==> src/rtl/creek_instr_fetch.sv <==
// creek_instr_fetch: core-side reader of the dual-port instruction memory.
// Sequences the PC, absorbs the 1-cycle memory read latency with a 2-entry
// skid buffer, delivers instructions over valid/ready, and implements the
// core end of the creek control protocol (pause_n, resume, waiting,
// local_init_done).
// Optional build macro: CREEK_FETCH_PERF_EN adds perf_fetched/perf_stall
// saturating counters.
module creek_instr_fetch #(
    parameter int unsigned           ADDR_WIDTH  = 10,
    parameter int unsigned           INSTR_WIDTH = 16,
    parameter logic [ADDR_WIDTH-1:0] START_PC    = '0,
    parameter logic [3:0]            HALT_OPCODE = 4'hF
) (
    input  logic                   clk,
    input  logic                   reset,
    input  logic                   local_init_done,
    input  logic                   pause_n,
    input  logic                   resume,
    output logic                   waiting,
    output logic [ADDR_WIDTH-1:0]  mem_addr,
    output logic                   mem_rden,
    input  logic [INSTR_WIDTH-1:0] mem_data,
    input  logic                   br_valid,
    input  logic [ADDR_WIDTH-1:0]  br_target,
    output logic                   instr_valid,
    input  logic                   instr_ready,
    output logic [INSTR_WIDTH-1:0] instr_data,
    output logic [ADDR_WIDTH-1:0]  instr_pc
`ifdef CREEK_FETCH_PERF_EN
    ,
    output logic [31:0]            perf_fetched,
    output logic [31:0]            perf_stall
`endif
);

    typedef enum logic [1:0] {
        S_IDLE,
        S_RUN,
        S_PAUSED,
        S_HALTED
    } state_t;

    state_t                 state;
    logic                   waiting_q;
    logic                   halt_pending;

    logic [ADDR_WIDTH-1:0]  pc;
    logic                   inflight;
    logic [ADDR_WIDTH-1:0]  inflight_pc;

    // Skid buffer: entry 0 is always the head
    logic [1:0]             count;
    logic [INSTR_WIDTH-1:0] b0_data, b1_data;
    logic [ADDR_WIDTH-1:0]  b0_pc, b1_pc;

    logic [1:0]             ncount;
    logic [INSTR_WIDTH-1:0] nb0_data, nb1_data;
    logic [ADDR_WIDTH-1:0]  nb0_pc, nb1_pc;

    logic                   active;
    logic                   ret_live;
    logic                   ret_is_halt;
    logic                   ret_valid;
    logic                   halt_ret;
    logic                   pop;
    logic                   issue;
    logic                   resume_go;
    logic                   halt_next;
    logic                   halt_done;
    logic [2:0]             demand;
    logic [2:0]             room;

    // Return-path classification and handshake / issue decisions
    always_comb begin
        active      = (state == S_RUN) || (state == S_PAUSED);
        // Returns after a halt word, or after leaving RUN/PAUSED, are discarded
        ret_live    = inflight && active && !halt_pending;
        ret_is_halt = (mem_data[INSTR_WIDTH-1 -: 4] == HALT_OPCODE);
        ret_valid   = ret_live && !ret_is_halt;
        halt_ret    = ret_live && ret_is_halt;

        // An empty buffer exposes the returning word directly so the first
        // instruction is visible the same cycle it leaves the memory
        instr_valid = (count != 2'd0) || ret_valid;
        pop         = instr_valid && instr_ready;

        demand      = {1'b0, count} + {2'b00, inflight};
        room        = 3'd2 + {2'b00, pop};
        issue       = (state == S_RUN) && pause_n && !br_valid && !halt_pending
                      && (demand < room);

        resume_go   = ((state == S_IDLE) || (state == S_HALTED))
                      && resume && local_init_done && !br_valid;
        halt_next   = (halt_pending || halt_ret) && !br_valid && !resume_go;
    end

    // Memory request outputs
    always_comb begin
        mem_rden = issue;
        mem_addr = issue ? pc : '0;
    end

    // Head-of-buffer presentation to decode
    always_comb begin
        if (count != 2'd0) begin
            instr_data = b0_data;
            instr_pc   = b0_pc;
        end else if (ret_valid) begin
            instr_data = mem_data;
            instr_pc   = inflight_pc;
        end else begin
            instr_data = '0;
            instr_pc   = '0;
        end
    end

    // Next buffer contents: pop the head, then append the returning word
    always_comb begin
        nb0_data = b0_data;
        nb0_pc   = b0_pc;
        nb1_data = b1_data;
        nb1_pc   = b1_pc;
        ncount   = count;
        if (pop && (count != 2'd0)) begin
            nb0_data = b1_data;
            nb0_pc   = b1_pc;
            ncount   = count - 2'd1;
        end
        // A word consumed straight from the return path is never stored
        if (ret_valid && !(pop && (count == 2'd0))) begin
            if (ncount == 2'd0) begin
                nb0_data = mem_data;
                nb0_pc   = inflight_pc;
            end else begin
                nb1_data = mem_data;
                nb1_pc   = inflight_pc;
            end
            ncount = ncount + 2'd1;
        end
        if (br_valid) begin
            ncount = '0;
        end
        halt_done = halt_next && (ncount == 2'd0) && (state == S_RUN) && pause_n;
    end

    // Control FSM with registered waiting flag and halt tracking
    always_ff @(posedge clk or posedge reset) begin
        if (reset) begin
            state        <= S_IDLE;
            waiting_q    <= 1'b1;
            halt_pending <= 1'b0;
        end else begin
            halt_pending <= halt_done ? 1'b0 : halt_next;
            case (state)
                S_IDLE, S_HALTED: begin
                    if (resume_go) begin
                        state     <= pause_n ? S_RUN : S_PAUSED;
                        waiting_q <= 1'b0;
                    end
                end
                S_RUN: begin
                    if (!pause_n) begin
                        state <= S_PAUSED;
                    end else if (halt_done) begin
                        state     <= S_HALTED;
                        waiting_q <= 1'b1;
                    end
                end
                S_PAUSED: begin
                    if (pause_n) begin
                        state <= S_RUN;
                    end
                end
                default: begin
                    state     <= S_IDLE;
                    waiting_q <= 1'b1;
                end
            endcase
        end
    end

    assign waiting = waiting_q;

    // PC sequencing, in-flight tracking and skid buffer storage
    always_ff @(posedge clk or posedge reset) begin
        if (reset) begin
            pc          <= START_PC;
            inflight    <= 1'b0;
            inflight_pc <= '0;
            count       <= '0;
            b0_data     <= '0;
            b0_pc       <= '0;
            b1_data     <= '0;
            b1_pc       <= '0;
        end else begin
            if (br_valid) begin
                pc <= br_target;
            end else if (resume_go) begin
                pc <= START_PC;
            end else if (issue) begin
                pc <= pc + 1'b1;
            end
            inflight <= issue;
            if (issue) begin
                inflight_pc <= pc;
            end
            count   <= resume_go ? 2'd0 : ncount;
            b0_data <= nb0_data;
            b0_pc   <= nb0_pc;
            b1_data <= nb1_data;
            b1_pc   <= nb1_pc;
        end
    end

`ifdef CREEK_FETCH_PERF_EN
    // Saturating counters of accepted instructions and decode stalls in RUN
    always_ff @(posedge clk or posedge reset) begin
        if (reset) begin
            perf_fetched <= '0;
            perf_stall   <= '0;
        end else if (resume_go) begin
            perf_fetched <= '0;
            perf_stall   <= '0;
        end else begin
            if (pop && (perf_fetched != '1)) begin
                perf_fetched <= perf_fetched + 32'd1;
            end
            if ((state == S_RUN) && instr_valid && !instr_ready && (perf_stall != '1)) begin
                perf_stall <= perf_stall + 32'd1;
            end
        end
    end
`endif

endmodule

==> config.mk <==
export PLATFORM = asap7
export DESIGN_NAME = creek_instr_fetch
export DESIGN_NICKNAME = d
export VERILOG_FILES = /design/src/rtl/creek_instr_fetch.sv
export SDC_FILE = /design/constraint.sdc
export NUM_CORES = 1
export LEC_CHECK = 0
export BUFFER_PORTS_ARGS = -buffer_cell BUFx4_ASAP7_75t_R
export CORE_MARGIN = 1
export CORE_UTILIZATION = 30
export CORNER = WC
export DETAILED_ROUTE_END_ITERATION = 6
export PLACE_DENSITY = 0.52
export SYNTH_ARGS = -nofsm -noshare
export SYNTH_HDL_FRONTEND = slang
export SYNTH_SLANG_ARGS = --single-unit
==> constraint.sdc <==
# times in ps, capacitances in fF
create_clock -name clk -period 493 [get_ports clk]
set_input_delay 24.65 -clock clk [delete_from_list [all_inputs] [get_ports clk]]
set_output_delay 24.65 -clock clk [all_outputs]
set_load 0.5 [all_outputs]
==> flow_metrics.py, run 1 <==
metrics = {
    "outcome": {
        "status": "finished, violations left",
        "violations": "negative setup slack",
    },
    "sta": {
        "setup_viol": 12,
        "slew_headroom_pct": 26.52,
        "fin_crit_sh_pct": 102.0,
        "max_freq_ghz": 1.988,
        "fin_crit_ps": 503.0,
        "finalHoldViolCount": 0,
        "worst_clock_skew_ps": 6.755,
        "rsz0062_at_grt": "yes",
        "worst-slew-pin-transition_ps": 235.1,
        "slew_viol_final": 0,
        "finalWorstSetupSlack_ps": -9.978,
    },
    "logic_synthesis": {
        "synthCells": 449,
        "mappedNetlistArea_um2": 65.58,
        "ys.warnings.count": 1,
        "synthArstFlopShare_pct": 100.0,
        "yosys-top-cells-count": "79 x DFFASRHQNx1, 49 x NAND2x1, 45 x OA21x2, 33 x AOI21x1, 31 x AO21x1",
        "post-synth-top-count-cell": "DFFASRHQNx1",
        "ys.flop_type": "DFFASRHQNx1",
        "seq_area_frac_synth_pct": 45.66,
        "yosysTopAreaCell": "DFFASRHQNx1",
        "synth_top_area_share_pct": 45.66,
        "ys_types": 32,
        "yosys-top-cells-area": "DFFASRHQNx1 46%, OA21x2 7.0%, NAND2x1 6.5%",
        "synth-seq-cells": 79,
        "postSynthAreaPerCell_um2": 0.1461,
    },
    "final_layout": {
        "final_cell_area_um2": 88.79,
        "antenna_cells": 0,
        "final_util_pct": 41.31,
        "fillers": 1100,
        "nNetsFinal": 711,
        "layout-drive-gt1-share_pct": 43.48,
        "stdcell_count": 791,
        "area_growth_pct": 35.39,
    },
    "placed_design": {
        "place_area_um2": 78.09,
        "port-buffer-count": 71,
        "dp.cells": 693,
        "dp_hpwl_um": 981,
        "place_congestion": 0.5176,
    },
    "critical_path": {
        "crit_path_end": "instr_pc[7]",
        "arrival_ps": 478,
        "cp_slowest_stage_delay_ps": 110,
        "end_kind": "output port",
        "cp.required_ps": 468,
        "start_kind": "flop",
        "ff2ff_setup_slack_ps": 6,
        "rr_worst_depth": 9,
        "r2r-start": "state[0]$_DFFE_PP0P_",
        "cp_top_family": "simple AND/OR/NAND/NOR gates",
        "path_max_fanout": 5,
        "slowest_stage": "DFFASRHQNx1",
        "worstReg2RegEnd": "pc[5]$_DFFE_PP0P_",
        "critical_path_class": "reg2out",
        "crit_chain": "XNOR2x1 -> OR4x1 -> BUFx3 -> OR2x6 -> OAI22x1 -> BUFx4f",
        "critical_path_buf_inv_count": 2,
        "crit_cells": 6,
        "setup.worst_path.start": "state[1]$_DFFE_PP0P_",
    },
    "clock_network": {
        "cts_sinks": 79,
        "clk_latency_ps": 95,
        "cts_tree": "built",
        "cts-root-buf": "BUFx4",
        "cts_buffers": 9,
        "htree_levels": 3,
        "clock_path_buffers": 2,
        "path_clk_slew_ps": 38,
    },
    "global_route": {
        "grt_first_pass_wirelength_mm": 2.481,
        "grt_pass1_vias": 5000,
        "grt_start_max_net_pins": 46,
        "overflow": 0,
        "track_usage_pct": 6.815,
    },
    "floorplanning": {
        "die_w_um": 16.79,
        "initial_core_util_pct": 30.51,
        "fp.dieH_um": 16.79,
        "core_um2": 214.9,
        "dieArea_um2": 281.7,
        "rows": 54,
        "io_pins": 72,
    },
    "pwr": {
        "powerDensity_nw_per_um2": 5658,
        "ir_drop_uv": 1635,
        "power.leakage_uw": 1.130,
    },
    "detailed_routing": {
        "first_pass_iters": 4,
        "viasPerCell": 6.478,
        "drcViolationCount": 0,
        "drtIter0Drc": 112,
        "wire_per_inst_um": 1.951,
        "drt-total-wl_mm": 1.543,
        "vias": 5124,
        "drtAntennaViolNets": 0,
    },
    "run": {
        "maxCapViolCount": 0,
    },
    "hold_path": {
        "hold_path.class": "in2reg",
        "min_from": "pause_n",
    },
}
power breakdown:
part	internal, uW	leakage [uW]	switching, uW
Sequential	190	0.207	38.4
Combinational	101	0.894	76.7
Clock	42.3	0.0286	53.2
Total	333	1.13	168
state kept, by name (all words and copies together), names as in the netlist:
register      flops
b0_data          16
b0_pc            10
b1_data          16
b1_pc            10
count             2
halt_pending      1
inflight          1
inflight_pc      10
pc               10
state             2
waiting           1
per-layer routing:
layer | global-route usage (%) | vias up | part of all wire, % | wire length (um)
M6 | 0 | 0 | 0 | 0
M4 | 2.155 | 47 | 7.6 | 117
M2 | 15.40 | 2914 | 39 | 608
M1 | - | 1920 | - | -
M3 | 13.90 | 243 | 50 | 779
M7 | 0 | - | 0 | 0
M5 | 1.786 | 0 | 2.5 | 38
cell families (layout without fill, tap and decap cells):
group / after synthesis / count (layout) / synth area share [%]
XOR/XNOR: 4 / 4 / 1.000
buffers and inverters: 64 / 218 / 6.981
flip-flops: 79 / 79 / 45.66
AND/OR/NAND/NOR: 149 / 151 / 20.63
other: 1 / 79 / 0.06670
AO/OA/AOI/OAI: 152 / 152 / 25.66
how the worst min path moves through the flow:
stage | cells past startpoint | to
2_1_floorplan | 1 | pc[0]$_DFFE_PP0P_
3_3_place_gp | 2 | pc[5]$_DFFE_PP0P_
3_5_place_dp | 2 | pc[1]$_DFFE_PP0P_
4_1_cts | 3 | b0_data[13]$_DFF_PP0_
5_1_grt | 5 | state[1]$_DFFE_PP0P_
6_report | 5 | state[1]$_DFFE_PP0P_
cells in the final DEF (no fill, tap or decap), drive strengths merged, types with 7 or more instances in the layout:
cell type,count
OA21,45
NAND2,50
DFFASRHQN,79
OR3,7
AND2,22
NOR2,26
BUF,188
AND3,28
AO22,17
OAI22,12
TIEHI,79
AO21,31
AOI21,33
INV,30
worst reg2reg max path, stage delays in order (launching register included):
cell         delay (ps)
DFFASRHQNx1         109
BUFx3                40
OR5x1                81
OR2x6                55
BUFx12f              34
BUFx3                29
BUFx2                29
OAI21x1              17
AO32x1               38
BUFx2                27
final cells by class:
| cell class | count | area [um2] | share of cell area [%] |
|---|---|---|---|
| Timing Repair Buffer | 176 | 17.09 | 19.24 |
| Sequential cell | 79 | 29.95 | 33.73 |
| Clock inverter | 4 | 0.3353 | 0.3777 |
| Clock buffer | 12 | 1.371 | 1.544 |
| Tap cell | 108 | 3.149 | 3.547 |
| Inverter | 26 | 1.225 | 1.379 |
| Multi-Input combinational cell | 307 | 32.22 | 36.29 |
| Tie cell | 79 | 3.455 | 3.892 |
stage by stage:
| step | power, uW | setup TNS (ps) | hold WS (ps) | worst slack (ps) |
|---|---|---|---|---|
| after CTS | 498.9 | -110.3 | 0.1561 | -10.83 |
| after global routing | 522.5 | -575.2 | 0.1582 | -27.89 |
| after detailed placement | 384.9 | 0 | 71.66 | 10.89 |
| final | 502.4 | -73.49 | 3.108 | -9.978 |
| after floorplan | 348.9 | 0 | 36.01 | 21.26 |
| after global placement | 382.3 | 0 | 70.97 | 20.37 |
timing repair:
| item | in CTS | in global routing |
|---|---|---|
| hold endpoints to repair | 86 | 2 |
| resized for setup | 61 | 47 |
| hold buffers | 61 | 1 |
| gates cloned | 3 | 1 |
| setup buffers | 15 | 2 |
| setup endpoints to repair | 37 | 39 |
| pin swaps | 19 | 15 |
Note: power is estimated with default switching activity, not from simulation.
==> run 2: changes to the inputs <==
Settings changed: ABC_AREA set to 1, PLACE_DENSITY 0.52 to 0.51.
==> flow_metrics.py, run 2 <==
metrics = {
    "final_layout": {
        "top_regs": "b0_data (16), b1_data (16)",
        "nNetsFinal": 847,
        "final_common_cell": "INVx1",
        "final_cell_mix": "105 x INVx1, 95 x NOR2x1, 79 x DFFASRHQNx1, 79 x TIEHIx1, 78 x AO21x1",
        "final_util_pct": 40.08,
        "stdcell_count": 933,
        "area_growth_pct": 31.61,
        "antenna_cells": 0,
        "layout-drive-gt1-share_pct": 29.79,
    },
    "clock_network": {
        "htree_levels": 3,
        "path_clk_slew_ps": 39,
        "cts-root-buf": "BUFx4",
        "cts_sinks": 79,
        "cts_buffers": 9,
        "cts_tree": "built",
        "clk_latency_ps": 95,
        "clock_path_buffers": 2,
    },
    "critical_path": {
        "end_kind": "output port",
        "path_max_fanout": 7,
        "arrival_ps": 462,
        "critical_path_class": "reg2out",
        "start_kind": "flop",
        "cp.required_ps": 468,
    },
    "placed_design": {
        "dp_hpwl_mm": 1.161,
        "place_congestion": 0.5415,
        "port-buffer-count": 71,
        "dp.cells": 849,
    },
    "logic_synthesis": {
        "synthArstFlopShare_pct": 100.0,
        "ys_types": 30,
        "synth_top_area_share_pct": 41.09,
        "post-synth-top-count-cell": "INVx1",
        "mappedNetlistArea_um2": 72.89,
        "seq_area_frac_synth_pct": 41.09,
        "yosys-top-cells-area": "DFFASRHQNx1 41%, NOR2x1 12%, AO21x1 9.4%",
        "yosysTopAreaCell": "DFFASRHQNx1",
        "synth-seq-cells": 79,
        "synthCells": 595,
        "postSynthAreaPerCell_um2": 0.1225,
        "yosys-top-cells-count": "108 x INVx1, 97 x NOR2x1, 79 x DFFASRHQNx1, 78 x AO21x1, 65 x AND3x1",
        "ys.warnings.count": 1,
        "ys.flop_type": "DFFASRHQNx1",
    },
    "detailed_routing": {
        "drtAntennaViolNets": 0,
        "dr_wl_m4_um": 139,
        "viasPerCell": 6.047,
        "drtIter0Drc": 87,
        "vias": 5642,
        "drt-total-wl_mm": 1.693,
        "drcViolationCount": 0,
        "wl_m3_um": 830,
        "first_pass_iters": 4,
        "m2Wirelength_um": 705,
        "wire_per_inst_um": 1.815,
    },
    "global_route": {
        "m2_usage_pct": 16.16,
        "overflow": 0,
        "grt_use_m4_pct": 2.412,
        "grt_pass1_vias": 5417,
        "gr-usage-m3_pct": 13.65,
        "track_usage_pct": 6.816,
        "grt_start_max_net_pins": 53,
        "grt_first_pass_wirelength_mm": 2.690,
        "busiest_layer": "M2",
    },
    "sta": {
        "worst_clock_skew_ps": 6.293,
        "fin_crit_ps": 486.3,
        "slew_headroom_pct": 27.73,
        "finalHoldViolCount": 0,
        "slew_viol_final": 0,
        "worst-slew-pin-transition_ps": 231.3,
        "rsz0062_at_grt": "yes",
        "fin_crit_sh_pct": 98.64,
        "setup_viol": 0,
        "whs_ps": 6.595,
        "max_freq_ghz": 2.056,
    },
    "floorplanning": {
        "io_pins": 72,
        "dieArea_um2": 309.3,
        "initial_core_util_pct": 30.45,
        "rows": 57,
        "fp.dieH_um": 17.59,
        "die_w_um": 17.59,
        "core_um2": 239.3,
    },
    "hold_path": {
        "hold_path.class": "in2reg",
    },
    "pwr": {
        "powerDensity_nw_per_um2": 5181,
        "power.leakage_uw": 1.247,
        "ir_drop_uv": 1336,
        "power.total_uw": 497.0,
    },
    "outcome": {
        "status": "completed",
    },
    "run": {
        "maxCapViolCount": 0,
    },
}
run 2: cell count changes in the layout (fill, tap and decap cells not counted), sizes merged, moves of 13 or more:
cell,before,now
OR3,7,28
OA21,45,3
AOI21,33,12
NAND2,50,25
INV,30,119
AO22,17,1
BUF,188,175
AND3,28,65
AO21,31,78
NOR2,26,99
run 2: per-layer routing:
metal | share of wire [%] | up-vias
M1 | - | 2220
M2 | 42 | 3151
M3 | 49 | 241
M4 | 8.2 | 30
M5 | 1.1 | 0
M6 | 0 | 0
M7 | 0 | -
run 2: layout make-up:
cell class / instances / area (um2)
fillers: 1181 / 143.4
tie cells: 79 / 3.455
clock buffers: 11 / 1.196
flip-flops and latches: 79 / 29.95
clock inverters: 5 / 0.4957
multi-input cells: 367 / 36.19
inverters: 114 / 5.205
well taps: 114 / 3.324
repair buffers: 164 / 16.11
run 2: final timing paths:
path / endpoint / slack [ps] / cells past startpoint / from
max: instr_pc[4] / 7 / 6 / state[0]$_DFFE_PP0P_
min: b1_data[13]$_DFFE_PP0P_ / 7 / 4 / mem_data[13]
max reg2reg: halt_pending$_DFF_PP0_ / 13 / 9 / state[0]$_DFFE_PP0P_
min reg2reg: waiting$_DFFE_PP1P_ / 85 / 1 / waiting$_DFFE_PP1P_
max in group asynchronous: b1_pc[1]$_DFFE_PP0P_ / 313 / 4 / reset
min in group asynchronous: pc[5]$_DFFE_PP0P_ / 15 / 3 / reset
run 2: logic make-up (layout without fill, tap and decap cells):
| logic type | after synthesis | count (layout) | synth area share [%] |
|---|---|---|---|
| AOI/OAI and AO/OA | 111 | 111 | 14.68 |
| DFF | 79 | 79 | 41.09 |
| buffers and inverters | 148 | 294 | 11.08 |
| and+or+nand+nor | 254 | 254 | 32.65 |
| other | 1 | 79 | 0.06001 |
| xor gates and xnor gates | 2 | 2 | 0.4401 |
run 2: worst max-delay path, cell delays in order (launching register included):
cell and delay [ps]:
DFFASRHQNx1 111, BUFx3 40, XNOR2x2 52, NOR3x2 42, BUFx6f 45, AO21x1 41, BUFx4f 31
run 2: repair_timing:
| action | 4_1_cts | 5_1_grt |
|---|---|---|
| hold buffers | 29 | 1 |
| endpoints found under the setup margin | 63 | 74 |
| cloned | 3 | 0 |
| gates resized for setup | 73 | 27 |
| endpoints found under the hold margin | 64 | 1 |
| pin swaps | 6 | 20 |
| setup buffers | 19 | 16 |
run 2: power breakdown:
group | switching (uW) | internal, uW | total, uW
logic | 98.1 | 114 | 213
registers | 30.6 | 158 | 189
clock network | 56.4 | 38.9 | 95.4
total | 185 | 311 | 497
run 2: stage by stage:
step | cell area (um2) | TNS [ps] | setup WS, ps
after floorplan | 76.31 | 0 | 30.02
after global placement | 86.11 | 0 | 5.253
after detailed placement | 86.11 | -61.57 | -5.460
after CTS | 93.85 | -32.31 | -5.420
after global routing | 95.92 | -197.1 | -12.89
final | 95.92 | 0 | 6.681
==> run 3: changes to the inputs <==
Settings changed: CORE_UTILIZATION 30 to 50, PLACE_DENSITY 0.51 to 0.76, RECOVER_POWER set to 50.
==> flow_metrics.py, run 3 (synthesis results as in run 2) <==
metrics = {
    "outcome": {
        "status": "finished, violations left",
        "violations": "max-slew violations",
    },
    "pwr": {
        "clkPwrFrac_pct": 20.1,
        "powerDensity_nw_per_um2": 5347,
        "switchingPower_uw": 180.3,
        "p_int_uw": 317.3,
        "swShare_pct": 36.14,
        "power_frac_comb_pct": 42.0,
        "seq_power_share_pct": 37.8,
        "ir_drop_uv": 1824,
        "power.total_uw": 498.8,
        "power.leakage_uw": 1.204,
    },
    "placed_design": {
        "place_area_um2": 84.94,
        "port-buffer-count": 71,
        "place_congestion": 0.5468,
        "dp_hpwl_um": 993.8,
    },
    "global_route": {
        "track_usage_pct": 9.642,
        "overflow": 0,
        "grt_first_pass_wirelength_mm": 2.462,
        "grt_start_max_net_pins": 44,
        "grt_pass1_vias": 5303,
    },
    "clock_network": {
        "cts-root-buf": "BUFx4",
        "clk_latency_ps": 93,
        "cts_sinks": 79,
        "htree_levels": 3,
        "clock_path_buffers": 2,
        "cts_tree": "built",
        "path_clk_slew_ps": 37,
        "cts_buffers": 9,
    },
    "critical_path": {
        "start_kind": "flop",
        "slowest_stage": "DFFASRHQNx1",
        "crit_chain": "BUFx3 -> XNOR2x2 -> NOR3x2 -> BUFx6f -> AO21x1 -> BUFx4f",
        "path_max_fanout": 7,
        "critical_path_class": "reg2out",
        "cp.required_ps": 468,
        "arrival_ps": 456,
        "end_kind": "output port",
        "cp_slowest_stage_delay_ps": 107,
    },
    "sta": {
        "max_freq_ghz": 2.079,
        "finalHoldViolCount": 0,
        "worst-slew-pin-transition_ps": 501.7,
        "fin_crit_sh_pct": 97.57,
        "slew_viol_final": 38,
        "fin_tns_setup_ps": 0,
        "setup_viol": 0,
        "slew_headroom_pct": -56.78,
        "rsz0062_at_grt": "yes",
        "fin_crit_ps": 481.0,
        "worst_clock_skew_ps": 5.920,
    },
    "final_layout": {
        "layout-drive-gt1-share_pct": 27.58,
        "top_regs": "b0_data (16), b1_data (16)",
        "final_cell_area_um2": 93.28,
        "antenna_cells": 0,
        "nNetsFinal": 822,
        "area_growth_pct": 27.99,
        "final_common_cell": "INVx1",
        "fillers": 734,
        "final_cell_mix": "105 x INVx1, 94 x NOR2x1, 79 x DFFASRHQNx1, 79 x TIEHIx1, 78 x AO21x1",
    },
    "floorplanning": {
        "dieArea_um2": 198.0,
        "fp.dieH_um": 14.07,
        "die_w_um": 14.07,
        "initial_core_util_pct": 50.95,
        "rows": 44,
        "io_pins": 72,
        "core_um2": 143.1,
    },
    "detailed_routing": {
        "first_pass_iters": 4,
        "viasPerCell": 6.372,
        "drtAntennaViolNets": 0,
        "vias": 5620,
        "drtIter0Drc": 136,
        "wire_per_inst_um": 1.756,
        "drt-total-wl_mm": 1.549,
        "drcViolationCount": 0,
    },
    "hold_path": {
        "hold_path.class": "in2reg",
    },
    "run": {
        "maxCapViolCount": 0,
    },
}
-- run 3: changes by cell type in the layout (fill, tap and decap cells not counted), moves of 2 or more --
cell | before | now
BUFx2 | 69 | 47
BUFx4 | 44 | 49
BUFx3 | 9 | 7
INVx3 | 2 | 0
BUFx6f | 17 | 10
BUFx4f | 31 | 33
INVx6 | 2 | 0
-- run 3: area by class of cell --
cell class / instances / area, um2 / share of cell area [%]
clock inverter: 3 / 0.2916 / 0.3126
multi-input combinational: 367 / 36.14 / 38.75
tie: 79 / 3.455 / 3.704
tap: 88 / 2.566 / 2.751
inverter: 114 / 5.190 / 5.564
sequential: 79 / 29.95 / 32.10
clock buffer: 13 / 1.545 / 1.657
timing repair buffer: 139 / 14.14 / 15.16
-- run 3: through the flow --
step | hold slack (ps) | util [%] | worst slack, ps | std cells
2_1_floorplan | 31.56 | - | 30.02 | 673
3_3_place_gp | 71.93 | 59.38 | 24.20 | 818
3_5_place_dp | 72.98 | 59.38 | 18.55 | 818
4_1_cts | 0.9373 | 63.70 | -7.241 | 872
5_1_grt | 0.0009021 | 65.21 | -2.908 | 882
6_report | 4.807 | 65.21 | 12.00 | 882
-- run 3: timing repair --
action                                 in CTS  in global routing
pin swaps                                   2                 22
setup buffers                              17                  7
gates cloned                                4                  2
hold buffers                               17                  2
setup endpoints to repair                  38                 72
gates resized for setup                    41                 57
endpoints found under the hold margin      46                  3
-- run 3: routing by layer --
layer  vias up  routed length, um  track usage [%]
M4          35                179            2.367
M3         362                768            20.01
M2        3053                567            21.95
M5           0                 34            2.682
M1        2170                  -                -
M7           -                  0                0
M6           0                  0                0
-- run 3: worst max-delay path, delay by kind of cell (launching register included) --
kind | cells | cell delay (ps)
AOI/OAI and AO/OA | 1 | 40
buffers and inverters | 3 | 118
xor gates and xnor gates | 1 | 52
and+or+nand+nor | 1 | 43
DFF | 1 | 107
-- run 3: final timing paths --
check	start	endpoint	slack [ps]	depth (start not counted)
setup / recovery	state[0]$_DFFE_PP0P_	instr_pc[5]	12	6
hold / removal	mem_data[11]	b1_data[11]$_DFFE_PP0P_	5	4
setup reg to reg	state[0]$_DFFE_PP0P_	pc[1]$_DFFE_PP0P_	14	9
hold reg to reg	waiting$_DFFE_PP1P_	waiting$_DFFE_PP1P_	89	1
max in group asynchronous	reset	b1_data[11]$_DFFE_PP0P_	59	5
min in group asynchronous	reset	state[1]$_DFFE_PP0P_	123	4
-- run 3: power groups by stage --
stage,logic (uW),registers [uW],clock network (uW)
after floorplan,156,189,0
final,210,189,100
after CTS,205,188,101
after global placement,183,192,0
after detailed placement,185,193,0
after global routing,220,191,106
